## src/rtl/pipeline_control_unit_pkg.sv

```systemverilog
// Shared definitions for the pipeline control unit, the forwarding unit and the debug unit.
// Holds the state encoding, the HALT opcode and the default widths.
package pipeline_control_unit_pkg;

  localparam int unsigned REG_BITS_DEF     = 5;
  localparam int unsigned CNT_WIDTH_DEF    = 32;
  localparam int unsigned DRAIN_CYCLES_DEF = 3;

  localparam logic [5:0] OP_HALT = 6'b111111;

  typedef enum logic [1:0] {
    RUN    = 2'b00,
    DRAIN  = 2'b01,
    HALTED = 2'b10
  } pcu_state_e;

endpackage

```

## src/rtl/pipeline_control_unit_load_use_detector.sv

```systemverilog
// Flags a load in EX whose destination is read by the instruction in ID.
// Register 0 never creates a hazard because it is hardwired to zero.
module load_use_detector
  import pipeline_control_unit_pkg::*;
#(
  parameter int unsigned REG_BITS = REG_BITS_DEF
) (
  input  logic                id_ex_mem_read,
  input  logic [REG_BITS-1:0] id_ex_rt,
  input  logic [REG_BITS-1:0] if_id_rs,
  input  logic [REG_BITS-1:0] if_id_rt,
  input  logic                if_id_uses_rt,
  output logic                lu_hazard
);

  logic rs_match;
  logic rt_match;

  always_comb begin
    rs_match  = (id_ex_rt == if_id_rs);
    rt_match  = if_id_uses_rt && (id_ex_rt == if_id_rt);
    lu_hazard = id_ex_mem_read && (id_ex_rt != '0) && (rs_match || rt_match);
  end

endmodule

```

## src/rtl/pipeline_control_unit.sv

```systemverilog
// Pipeline sequencer: load-use stalls, branch flush, halt drain and debug single-step.
// Control outputs are decoded combinationally so a hazard stalls in the cycle it appears.
module pipeline_control_unit
  import pipeline_control_unit_pkg::*;
#(
  parameter int unsigned REG_BITS     = REG_BITS_DEF,
  parameter int unsigned CNT_WIDTH    = CNT_WIDTH_DEF,
  parameter int unsigned DRAIN_CYCLES = DRAIN_CYCLES_DEF
) (
  input  logic                 clk,
  input  logic                 reset_n,
  input  logic                 id_ex_mem_read,
  input  logic [REG_BITS-1:0]  id_ex_rt,
  input  logic [REG_BITS-1:0]  if_id_rs,
  input  logic [REG_BITS-1:0]  if_id_rt,
  input  logic                 if_id_uses_rt,
  input  logic                 branch_taken,
  input  logic                 if_id_halt,
  input  logic                 step_mode,
  input  logic                 step,
  output logic                 pc_write,
  output logic                 if_id_write,
  output logic                 if_id_flush,
  output logic                 id_ex_bubble,
  output logic                 pipe_enable,
  output logic                 halted,
  output logic [CNT_WIDTH-1:0] cycle_count,
  output logic [CNT_WIDTH-1:0] stall_count
);

  localparam int unsigned DW = (DRAIN_CYCLES > 1) ? $clog2(DRAIN_CYCLES) : 1;

  pcu_state_e      state;
  logic [DW-1:0]   drain_cnt;
  logic            lu_hazard;
  logic            adv;

  load_use_detector #(
    .REG_BITS(REG_BITS)
  ) u_lud (
    .id_ex_mem_read(id_ex_mem_read),
    .id_ex_rt      (id_ex_rt),
    .if_id_rs      (if_id_rs),
    .if_id_rt      (if_id_rt),
    .if_id_uses_rt (if_id_uses_rt),
    .lu_hazard     (lu_hazard)
  );

  always_comb begin
    adv          = !step_mode || step;
    pc_write     = 1'b0;
    if_id_write  = 1'b0;
    if_id_flush  = 1'b0;
    id_ex_bubble = 1'b0;
    pipe_enable  = 1'b0;
    halted       = (state == HALTED);
    if (adv) begin
      case (state)
        RUN: begin
          pipe_enable = 1'b1;
          if (lu_hazard) begin
            id_ex_bubble = 1'b1;
          end else if (branch_taken) begin
            pc_write    = 1'b1;
            if_id_write = 1'b1;
            if_id_flush = 1'b1;
          end else if (if_id_halt) begin
            if_id_write = 1'b1;
            if_id_flush = 1'b1;
          end else begin
            pc_write    = 1'b1;
            if_id_write = 1'b1;
          end
        end
        // ID holds a NOP while draining, so hazard and branch inputs are ignored
        DRAIN: begin
          pipe_enable = 1'b1;
          if_id_write = 1'b1;
          if_id_flush = 1'b1;
        end
        default: ;
      endcase
    end
  end

  always_ff @(posedge clk or negedge reset_n) begin
    if (!reset_n) begin
      state       <= RUN;
      drain_cnt   <= '0;
      cycle_count <= '0;
      stall_count <= '0;
    end else begin
      if (pipe_enable) begin
        cycle_count <= cycle_count + CNT_WIDTH'(1);
      end
      if (adv) begin
        case (state)
          RUN: begin
            if (lu_hazard) begin
              stall_count <= stall_count + CNT_WIDTH'(1);
            end else if (!branch_taken && if_id_halt) begin
              drain_cnt <= DW'(DRAIN_CYCLES - 1);
              state     <= DRAIN;
            end
          end
          DRAIN: begin
            if (drain_cnt == '0) begin
              state <= HALTED;
            end else begin
              drain_cnt <= drain_cnt - DW'(1);
            end
          end
          default: ;
        endcase
      end
    end
  end

endmodule

```

## config.mk

```make
export PLATFORM = asap7
export DESIGN_NAME = pipeline_control_unit
export DESIGN_NICKNAME = d
export VERILOG_FILES = /design/src/rtl/pipeline_control_unit_pkg.sv /design/src/rtl/pipeline_control_unit_load_use_detector.sv /design/src/rtl/pipeline_control_unit.sv
export SDC_FILE = /design/constraint.sdc
export NUM_CORES = 1
export LEC_CHECK = 0
export ABC_AREA = 1
export CORE_MARGIN = 2
export CORE_UTILIZATION = 58
export CORNER = WC
export DETAILED_ROUTE_END_ITERATION = 8
export DONT_BUFFER_PORTS = 1
export PLACE_DENSITY = 0.84
export SLEW_MARGIN = 10
export SYNTH_ARGS = -nofsm -noshare
export SYNTH_HDL_FRONTEND = slang
export SYNTH_SLANG_ARGS = --single-unit
```

## constraint.sdc

```tcl
# times in ps, capacitances in fF
create_clock -name clk -period 425 [get_ports clk]
set_clock_uncertainty 5 [all_clocks]
set_input_delay 21.25 -clock clk [delete_from_list [all_inputs] [get_ports clk]]
set_output_delay 21.25 -clock clk [all_outputs]
set_load 5 [all_outputs]
```

* Word-level counts from Yosys, hierarchy flattened
Index checks and enable logic that the tools add are counted.
Cells by class: add/sub/neg operators 3, muxes and demuxes 26, reductions and logical operators 16, equality and inequality tests 8
Operators with widths (number):
- $add 32x1->32 const B | 2
- $mux 1 | 16
- $mux 2 | 6
- $eq 5x5->1 | 2
- $reduce_and 5->1 | 2
- $ne 2x2->1 const B | 4
- $pmux 2 s2 | 2
- $reduce_bool 5->1 | 1
- $logic_and 1x1->1 | 4
- $logic_not 2->1 | 2
- $pmux 1 s2 | 2
- $reduce_and 3->1 | 1
- $eq 2x1->1 const B | 1
- $eq 2x2->1 const B | 1
- $logic_not 1->1 | 2
- $logic_or 1x1->1 | 2
- $reduce_bool 2->1 | 1
- $reduce_or 2->1 | 1
- $sub 2x1->2 const B | 1
Word-level totals: bits in registers 68, output and inout port bits 70, word-level logic and storage cells 57

* Longest topological paths before layout
Gate-level depths: netlist (run 1).
word-level depth 7, gate-level depth with buffers 10, mapped depth without buffers 10

* Cells and area by module
A second synthesis (run 1) with hierarchy kept.
Second synthesis, totals: cell total of the unflattened synthesis 511, area total of the unflattened synthesis 67.987 µm²
Modules (own cells, without submodules):
- pipeline_control_unit | seq. area each 25.777 µm², times used 1, cells an instance 489, area each 65.041 µm²
- load_use_detector | seq. area each 0.000 µm², times used 1, cells an instance 22, area each 2.945 µm²

* Worst setup path after synthesis (run 1)
No wires, ideal clock.
path type flip-flop to flip-flop, start point register stall_count[0], end point register stall_count[25], setup time 35.7 ps, path slack -35.6 ps, buffers on the path 0, arrival time 419.8 ps, clock period less this slack 460.6 ps, cell stages (with the launch flop) 10, required time 384.3 ps, cell sequence DFFASRHQNx1 > NOR2x2 > NAND3x2 > NOR3x1 > NAND3x2 > INVx3 > NAND2x1 > AND2x2 > OAI21x1 > NAND2x2
On the way: cells in the longest elaborated chain, start to end 1
RTL lines:
- start, declared | line pipeline_control_unit.sv:28 | output logic [CNT_WIDTH-1:0] stall_count
- start signal, assigned | line pipeline_control_unit.sv:100 | stall_count <= stall_count + CNT_WIDTH'(1);
- $add 32x1->32 | line pipeline_control_unit.sv:100
No other way between the ends. A chain may end at the register's enable or synchronous reset.

* Worst setup path in the final report (run 1)
start point register stall_count[3], end point register stall_count[29]
The elaborated chain is that of the path after synthesis.

==> reports/metrics.csv, run 1 <==
stage;metric;value;unit
sta;final period utilization;0.988;
synth;syn_area_per_cell;0.142;sq um
grt;Total GRT Usage;0.0800;
power_and_ir_drop;Leakage Power;0.936;uW
route;DR vias;4652;
cts;Clock Root Buffer;BUFx4;
sta;Setup-failing EPs final;0;
finish;area of the multi-input gates;37.6;sq um
finish;finished layout cell area;82.1;sq um
worst_setup_path;WS Path Type;reg -> reg;
place;dpl cell area;77.8;sq um
worst_setup_path;slowest cell delay on critical path;95;ps
power_and_ir_drop;Peak VDD IR;2790;uV
sta;Final Hold Violating Endpoints;0;
floorplanning;Starting Density;0.598;
hold_path;Hold WC Path Type;in -> reg;
finish;fin nets;664;
sta;Worst-Margin Slew;184;ps
floorplanning;Die Height;14.8;microns
route;Final ANT Viol Nets;0;
floorplanning;Die ar.;218;sq um
worst_setup_path;Arr. time, crit path;476;ps
sta;fmax;2.38;GHz
grt;vias in the first global route;4425;
worst_setup_path;r2r startpoint;stall_count[3];
route;Via density;6.43;
route;DRC errors left;0;
run_status;status;finished clean;
route;TritonRoute pass-1 iters;4;
sta;max-slew violations;0;
worst_setup_path;CP most frequent cell;NAND3x2;
sta;final hold slack;7.46;ps
synth;Syn Inst Count;475;
sta;fin crit period;420;ps
synth;Seq cells post-synth;68;
floorplanning;row cnt;39;
cts;worst skew pair latency;92;ps
synth;Synth Warn #;1;
worst_setup_path;CP startpoint;stall_count[3];
cts;Num Clock Sinks;68;
sta;RSZ-0062 raised after global routing;yes;
finish;Layout area overhead;22.0;%
sta;Slew HR;0.426;
route;DR iter-0 viols;102;
cts;clock transition at the registers of the reported paths;32;ps
cts;CTS tree;built;
floorplanning;chip width;14.8;microns
route;WL/cell;2.00;microns
finish;fill count;560;
synth;Seq/Total Area, Yosys;0.383;
worst_setup_path;CP required;481;ps
worst_setup_path;CP Cell Sequence;NOR2x1, NAND3x2, NOR3x2, NAND3x2, BUFx3, NOR3x1, XOR2x2, OAI21x1;
grt;grt total ovfl;0;
worst_setup_path;Worst setup SP type;flip-flop;
place;I/O Buffers;0;
cts;CTS buffer count;9;
grt;largest net degree at the start of global routing;69;
flow_run;max-cap violation count;0;
grt;global-route wire length before repair;2.20;mm
route;DRT Wirelength;1.45;mm
floorplanning;CORE AREA;113;sq um
floorplanning;I/O pins;93;
place;Final Wtd Congestion;0.580;
cts;clock tree buffer depth;2;
finish;fraction of layout cells with a size suffix above 1;0.384;
place;DP HPWL;1.10;mm
synth;Synth Cell Area;67.3;sq um
synth;Yosys cell types;30;
worst_setup_path;slowest CP cell;DFFASRHQNx1;
cts;H-tree depth;3;
worst_setup_path;critical path endpoint category;flip-flop;
power_and_ir_drop;PwrDens;4880;nW/um^2
finish;Antenna diodes;0;
worst_setup_path;Critical Path Fanout Max;5;
hold_path;critical hold path startpoint;id_ex_rt[4];
finish;sequential cell area;25.8;sq um
## state kept, by name, summed over array words and instances, names as in the netlist
register and cells:
state 2, drain_cnt 2, cycle_count 32, stall_count 32
## cell usage in the layout, fill, tap and decap left out, types with 2 or more instances in the layout
master and n:
OR4x1 2, BUFx4 9, NOR3x2 2, OR3x1 6, AND3x1 29, AND2x2 14, NOR2x1 41, NOR3x1 5
BUFx3 4, NOR2x2 14, OA21x2 9, TIEHIx1 68, INVx1 67, XOR2x2 45, OAI21x1 48, NAND3x1 4
INVx2 12, AOI21x1 18, AND4x1 10, NAND2x2 20, BUFx2 91, XNOR2x2 8, NAND2x1 27, BUFx6f 6
NAND3x2 4, INVx3 2, AO21x1 4, BUFx10 2, DFFASRHQNx1 68, BUFx8 3
## what timing repair did
| item | 4_1_cts | 5_1_grt |
|---|---|---|
| endpoints found under the setup margin | 9 | 21 |
| gates cloned | 0 | 1 |
| hold buffers | 9 | 0 |
| pin swaps | 3 | 9 |
| hold endpoints to repair | 76 | 0 |
| setup buffers | 6 | 9 |
## critical path: cells and delay by family (launching register included)
kind	cells	cell delay (ps)
DFF	1	95
and+or+nand+nor	5	188
buffers and inverters	1	37
AOI/OAI and AO/OA	1	18
xor gates and xnor gates	1	44
## kinds of logic after synthesis
logic type / after synthesis / synth area share
buf+inv: 92 / 0.0737
other cells: 1 / 0.000650
compound gates: 80 / 0.135
xor+xnor: 53 / 0.126
flops: 68 / 0.383
simple gates: 181 / 0.281
## where the power goes
group	leakage [uW]	internal, uW	switching, uW
clock network	0.0304	58.3	50.6
logic	0.761	62.4	94.6
registers	0.145	123	10.0
## layout make-up
| cell class | instances | share of cell area |
|---|---|---|
| tie | 68 | 0.0362 |
| clock buffer | 16 | 0.0219 |
| timing repair buffer | 99 | 0.0965 |
| sequential | 68 | 0.314 |
| tap | 78 | 0.0277 |
| multi-input combinational | 314 | 0.458 |
| inverter | 81 | 0.0460 |
## layer usage
metal | global-route usage | part of all wire | wire length [microns]
M7 | 0 | 0 | 0
M6 | 0 | 0 | 0
M5 | 0.0254 | 0.041 | 60
M4 | 0.0428 | 0.15 | 224
M3 | 0.166 | 0.49 | 714
M2 | 0.158 | 0.31 | 446
## metrics by stage
step                      utilization  std cells  worst slack, ps  TNS (ps)  total power, uW
after floorplan                     -        542            -23.4      -110              251
after global placement          0.691        683             2.01         0              276
after detailed placement        0.691        683            -8.37     -26.1              279
after CTS                       0.719        714           -0.837    -0.837              394
after global routing            0.729        724            -13.4     -81.8              414
final                           0.729        724             5.04         0              400
## cells in the mapped netlist
cell         number  area (sq um)
AND2x2           15          1.31
AND3x1           30          2.62
AND4x1           10          1.02
AND5x1            1         0.117
AO21x1            4         0.350
AOI21x1          18          2.10
BUFx12f           1         0.262
BUFx2             5         0.365
BUFx3             1        0.0875
BUFx4f            1         0.117
BUFx6f            3         0.437
DFFASRHQNx1      68          25.8
INVx1            73          3.19
INVx2             6         0.350
INVx3             2         0.146
NAND2x1          31          2.71
NAND2x2          16          2.33
NAND3x1           6         0.962
NAND3x2           2         0.583
NOR2x1           45          3.94
NOR2x2           10          1.46
NOR3x1            7          1.12
OA211x2           1         0.117
OA21x2            9         0.919
OAI21x1          48          5.60
OR3x1             6         0.525
OR4x1             2         0.204
TIEHIx1           1        0.0437
XNOR2x2           8          1.28
XOR2x2           45          7.22
## path summary, 6_finish.rpt
| kind | cells after the start | slack (ps) | endpoint |
|---|---|---|---|
| setup reg to reg | 8 | 5 | stall_count[29] |
| max in group asynchronous | 4 | 345 | state[1] |
| hold / removal | 5 | 7 | state[1] |
| setup / recovery | 8 | 5 | stall_count[29] |
| hold reg to reg | 1 | 77 | drain_cnt[1] |
| min in group asynchronous | 4 | 13 | stall_count[22] |
(Power assumes the default switching activity.)
==> inputs of run 2 (changes only) <==
==> constraint.sdc (replaced) <==
# times in ps, capacitances in fF
create_clock -name clk -period 425 [get_ports clk]
set_clock_uncertainty 5 [all_clocks]
set_input_delay 85 -clock clk [delete_from_list [all_inputs] [get_ports clk]]
set_output_delay 85 -clock clk [all_outputs]
set_load 5 [all_outputs]
==> reports/metrics.csv, run 2 (synthesized netlist as in run 1, its figures left out) <==
stage;metric;value;unit
run_status;status;complete, but fails checks;
run_status;failing checks;setup timing;
sta;max-slew violations;0;
grt;vias in the first global route;4509;
place;Setup WS pre-CTS;-13.2;ps
sta;Slew HR;0.471;
route;DR iter-0 viols;108;
sta;Worst-Margin Slew;169;ps
flow_run;max-cap violation count;0;
sta;Final Hold Violating Endpoints;0;
floorplanning;I/O pins;93;
grt;global-route wire length before repair;2.27;mm
cts;worst skew pair latency;91;ps
grt;layer with the highest usage;M3;
sta;min setup slack post-route;-21.3;ps
floorplanning;row cnt;39;
worst_setup_path;slowest cell delay on critical path;97;ps
sta;final hold slack;19.6;ps
worst_setup_path;R2R Setup Slk;-8;ps
worst_setup_path;WS Path Type;reg -> out;
worst_setup_path;CP Cell Sequence;BUFx3, AND2x4, OA21x2, OA211x2;
power_and_ir_drop;Seq pwr share;0.333;
worst_setup_path;critical path's top delay family;compound AO/OA/AOI/OAI gates;
grt;Total GRT Usage;0.0815;
worst_setup_path;r2r startpoint;state[1];
power_and_ir_drop;Peak VDD IR;2710;uV
route;WL/cell;1.98;microns
worst_setup_path;Worst Setup EP;pc_write;
grt;routing usage on M2;0.159;
power_and_ir_drop;PwrDens;4870;nW/um^2
floorplanning;chip width;14.8;microns
worst_setup_path;Arr. time, crit path;356;ps
finish;Layout area overhead;23.6;%
place;dpl cells;685;
grt;M3 Usage GRT;0.173;
grt;M4 usage;0.0402;
cts;CTS buffer count;9;
route;Via density;6.44;
place;Final Wtd Congestion;0.560;
floorplanning;Starting Density;0.598;
worst_setup_path;CP required;335;ps
cts;Clock Root Buffer;BUFx4;
route;DRT Wirelength;1.44;mm
power_and_ir_drop;Psw;158;uW
finish;Non-Filler Instances;726;
sta;final period utilization;1.05;
cts;CTS tree;built;
finish;fin nets;668;
route;TritonRoute pass-1 iters;3;
cts;clock tree buffer depth;2;
finish;most common cell after layout, fill and taps aside;BUFx2;
cts;H-tree depth;3;
finish;fraction of layout cells with a size suffix above 1;0.394;
power_and_ir_drop;Leakage Power;0.985;uW
route;DRC errors left;0;
worst_setup_path;Worst setup SP type;flip-flop;
worst_setup_path;Critical Path Fanout Max;3;
power_and_ir_drop;combinational share of power;0.404;
floorplanning;CORE AREA;113;sq um
worst_setup_path;critical path endpoint category;output pin;
grt;grt total ovfl;0;
sta;Setup-failing EPs final;11;
worst_setup_path;CP startpoint;state[1];
place;DP HPWL;1.10;mm
finish;Top Registers;cycle_count: 32 flops, stall_count: 32 flops;
floorplanning;Die Height;14.8;microns
grt;largest net degree at the start of global routing;69;
worst_setup_path;WP buf/inv;1;
sta;fmax;2.24;GHz
cts;clock transition at the registers of the reported paths;34;ps
route;DR vias;4679;
worst_setup_path;stages on the worst setup path;4;
floorplanning;Die ar.;218;sq um
power_and_ir_drop;switching share of power;0.390;
cts;Num Clock Sinks;68;
route;Final ANT Viol Nets;0;
finish;Antenna diodes;0;
power_and_ir_drop;Clock power frac;0.263;
hold_path;Hold WC Path Type;in -> async;
worst_setup_path;R2R cell count;9;
worst_setup_path;slowest CP cell;DFFASRHQNx1;
place;I/O Buffers;0;
power_and_ir_drop;Int Power;246;uW
sta;RSZ-0062 raised after global routing;yes;
sta;fin crit period;446;ps
worst_setup_path;r2r endpoint;cycle_count[8];
finish;commonest non-fill, non-tap cells in the layout;BUFx2, DFFASRHQNx1, TIEHIx1;
## run 2: worst min path at each step
stage | startpoint | slack, ps | to
final | reset_n | 20 | stall_count[27]
after global routing | reset_n | 22 | stall_count[27]
after CTS | reset_n | 4 | stall_count[27]
after detailed placement | reset_n | 55 | stall_count[27]
after global placement | reset_n | 55 | stall_count[27]
after floorplan | reset_n | 52 | cycle_count[0]
## run 2: metal layers
metal  routed length (microns)  part of all wire
M2                         456              0.32
M4                         197              0.14
M5                          62             0.043
M6                           0                 0
M3                         725              0.50
M7                           0                 0
## run 2: power groups by stage
| stage | registers, uW | clock network [uW] | logic, uW |
|---|---|---|---|
| 2_1_floorplan | 139 | 0 | 113 |
| 3_3_place_gp | 137 | 0 | 140 |
| 3_5_place_dp | 138 | 0 | 142 |
| 4_1_cts | 134 | 107 | 156 |
| 5_1_grt | 135 | 113 | 171 |
| 6_report | 135 | 107 | 164 |
## run 2: cell type report
class | instances | area (sq um)
inverter | 81 | 3.82
fill | 550 | 29.5
timing repair buffer | 103 | 8.75
clock buffer | 13 | 1.62
tie | 68 | 2.97
multi-input combinational | 314 | 37.8
clock inverter | 1 | 0.0729
sequential | 68 | 25.8
tap | 78 | 2.27
## run 2: what timing repair did
action | 4_1_cts | 5_1_grt
pin swaps | 13 | 27
setup buffers | 11 | 13
hold buffers | 1 | 1
gates cloned | 1 | 0
hold endpoints to repair | 68 | 2
endpoints found under the setup margin | 11 | 36
## run 2: stage by stage
| stage | area [sq um] | power [uW] | util | setup TNS [ps] |
|---|---|---|---|---|
| floorplan | 70.9 | 252 | - | -117 |
| global placement | 77.9 | 277 | 0.692 | -26.5 |
| detailed placement | 77.9 | 279 | 0.692 | -101 |
| CTS | 81.4 | 397 | 0.723 | -121 |
| global route | 83.1 | 419 | 0.738 | -393 |
| finish | 83.1 | 405 | 0.738 | -92.1 |
==> inputs of run 3 (changes only) <==
Settings changed: CELL_PAD_IN_SITES_DETAIL_PLACEMENT set to 1, CELL_PAD_IN_SITES_GLOBAL_PLACEMENT set to 2, CORE_UTILIZATION 58 to 38, PLACE_DENSITY 0.84 to 0.9.
==> reports/metrics.csv, run 3 (synthesized netlist as in run 1, its figures left out) <==
stage;metric;value;unit
power_and_ir_drop;combinational share of power;0.392;
run_status;status;complete, but fails checks;
route;WL/cell;2.06;microns
grt;vias in the first global route;4572;
sta;max-slew violations;0;
sta;Worst-Margin Slew;155;ps
cts;CTS buffer count;9;
hold_path;Hold WC Path Type;in -> async;
power_and_ir_drop;PwrDens;4980;nW/um^2
run_status;failing checks;setup timing;
place;DP HPWL;1.24;mm
floorplanning;chip width;17.3;microns
sta;Final Hold Violating Endpoints;0;
sta;final period utilization;1.06;
finish;Antenna diodes;0;
grt;global-route wire length before repair;2.36;mm
route;Final ANT Viol Nets;0;
grt;Total GRT Usage;0.0619;
floorplanning;Starting Density;0.392;
worst_setup_path;Arr. time, crit path;361;ps
floorplanning;Die Height;17.3;microns
finish;area of the multi-input gates;38.0;sq um
finish;commonest non-fill, non-tap cells in the layout;BUFx2, DFFASRHQNx1, TIEHIx1;
cts;worst skew pair latency;92;ps
flow_run;max-cap violation count;0;
sta;Setup-failing EPs final;4;
finish;finished layout cell area;83.8;sq um
floorplanning;row cnt;48;
place;I/O Buffers;0;
sta;RSZ-0062 raised after global routing;yes;
worst_setup_path;R2R cell count;8;
finish;Top Registers;cycle_count: 32 flops, stall_count: 32 flops;
place;Final Wtd Congestion;0.567;
power_and_ir_drop;Leakage Power;0.979;uW
cts;clock transition at the registers of the reported paths;35;ps
cts;H-tree depth;3;
sta;Slew HR;0.515;
finish;most common cell after layout, fill and taps aside;BUFx2;
cts;clock tree buffer depth;2;
cts;Num Clock Sinks;68;
power_and_ir_drop;Int Power;253;uW
finish;Layout area overhead;24.6;%
place;dpl cell area;79.2;sq um
cts;CTS tree;built;
route;DRC errors left;0;
power_and_ir_drop;Clock power frac;0.287;
finish;fill count;1136;
sta;fin crit period;451;ps
floorplanning;CORE AREA;171;sq um
grt;largest net degree at the start of global routing;69;
sta;fmax;2.22;GHz
power_and_ir_drop;Design Power;417;uW
grt;grt total ovfl;0;
route;DRT Wirelength;1.54;mm
finish;fin nets;668;
worst_setup_path;WS Path Type;reg -> out;
worst_setup_path;Critical Path Fanout Max;3;
floorplanning;I/O pins;93;
power_and_ir_drop;Seq pwr share;0.321;
sta;min setup slack post-route;-26.1;ps
route;DR vias;4689;
route;DR iter-0 viols;94;
worst_setup_path;Worst setup SP type;flip-flop;
route;TritonRoute pass-1 iters;3;
power_and_ir_drop;Peak VDD IR;1780;uV
power_and_ir_drop;switching share of power;0.390;
cts;Clock Root Buffer;BUFx4;
finish;fraction of layout cells with a size suffix above 1;0.394;
route;Via density;6.29;
worst_setup_path;CP required;335;ps
power_and_ir_drop;Psw;163;uW
floorplanning;Die ar.;299;sq um
finish;sequential cell area;25.8;sq um
worst_setup_path;critical path endpoint category;output pin;
[run 3: changes by cell type in the layout (fill, tap and decap cells not counted), moves of 2 or more]
cell,before,now
BUFx3,12,6
INVx1,64,66
INVx2,15,13
BUFx10,0,2
BUFx2,79,86
[run 3: repair_timing]
item / in CTS / in global routing
cloned: 0 / 0
endpoints found under the hold margin: 68 / 1
pin swaps: 5 / 14
hold buffers: 1 / 1
setup buffers: 3 / 14
endpoints found under the setup margin: 19 / 28
[run 3: through the flow]
step	setup slack [ps]	setup TNS, ps	hold WS, ps	std cells	utilization
after CTS	-29.3	-117	2.73	732	0.478
after floorplan	-23.4	-117	51.8	542	-
after detailed placement	-15.6	-300	56.2	712	0.462
after global routing	-44.7	-198	23.1	746	0.489
after global placement	-10.2	-148	56.2	712	0.462
final	-26.1	-99.7	22.4	746	0.489
[run 3: power by group through the flow]
stage	registers, uW	logic, uW	clock network (uW)
6_report	134	163	120
3_5_place_dp	138	143	0
5_1_grt	135	172	126
4_1_cts	134	152	121
3_3_place_gp	137	141	0
2_1_floorplan	139	113	0
[run 3: critical path, cell delays in order (launching register included)]
cell and delay, ps:
DFFASRHQNx1 96, INVx1 26, NOR2x1 26, BUFx6f 36
OA21x2 36, OA21x2 49
[run 3: final timing paths]
check,endpoint,slack (ps),startpoint
max in group asynchronous,cycle_count[17],336,reset_n
setup reg to reg,cycle_count[24],7,state[1]
min in group clk,drain_cnt[0],59,branch_taken
setup / recovery,if_id_flush,-26,state[1]
hold reg to reg,drain_cnt[1],77,drain_cnt[1]
hold / removal,stall_count[22],22,reset_n
[run 3: cell type report]
type | count | share of cell area
well taps | 96 | 0.0334
flip-flops and latches | 68 | 0.308
clock buffers | 14 | 0.0221
repair buffers | 103 | 0.102
multi-input cells | 314 | 0.453
clock inverters | 2 | 0.00174
inverters | 81 | 0.0452
tie cells | 68 | 0.0355
[run 3: layer usage]
layer  part of all wire  global-route usage  wire, microns
M5                0.042              0.0188             65
M2                 0.33               0.118            514
M3                 0.50               0.127            765
M6                    0                   0              0
M7                    0                   0              0
M4                 0.13              0.0383            195
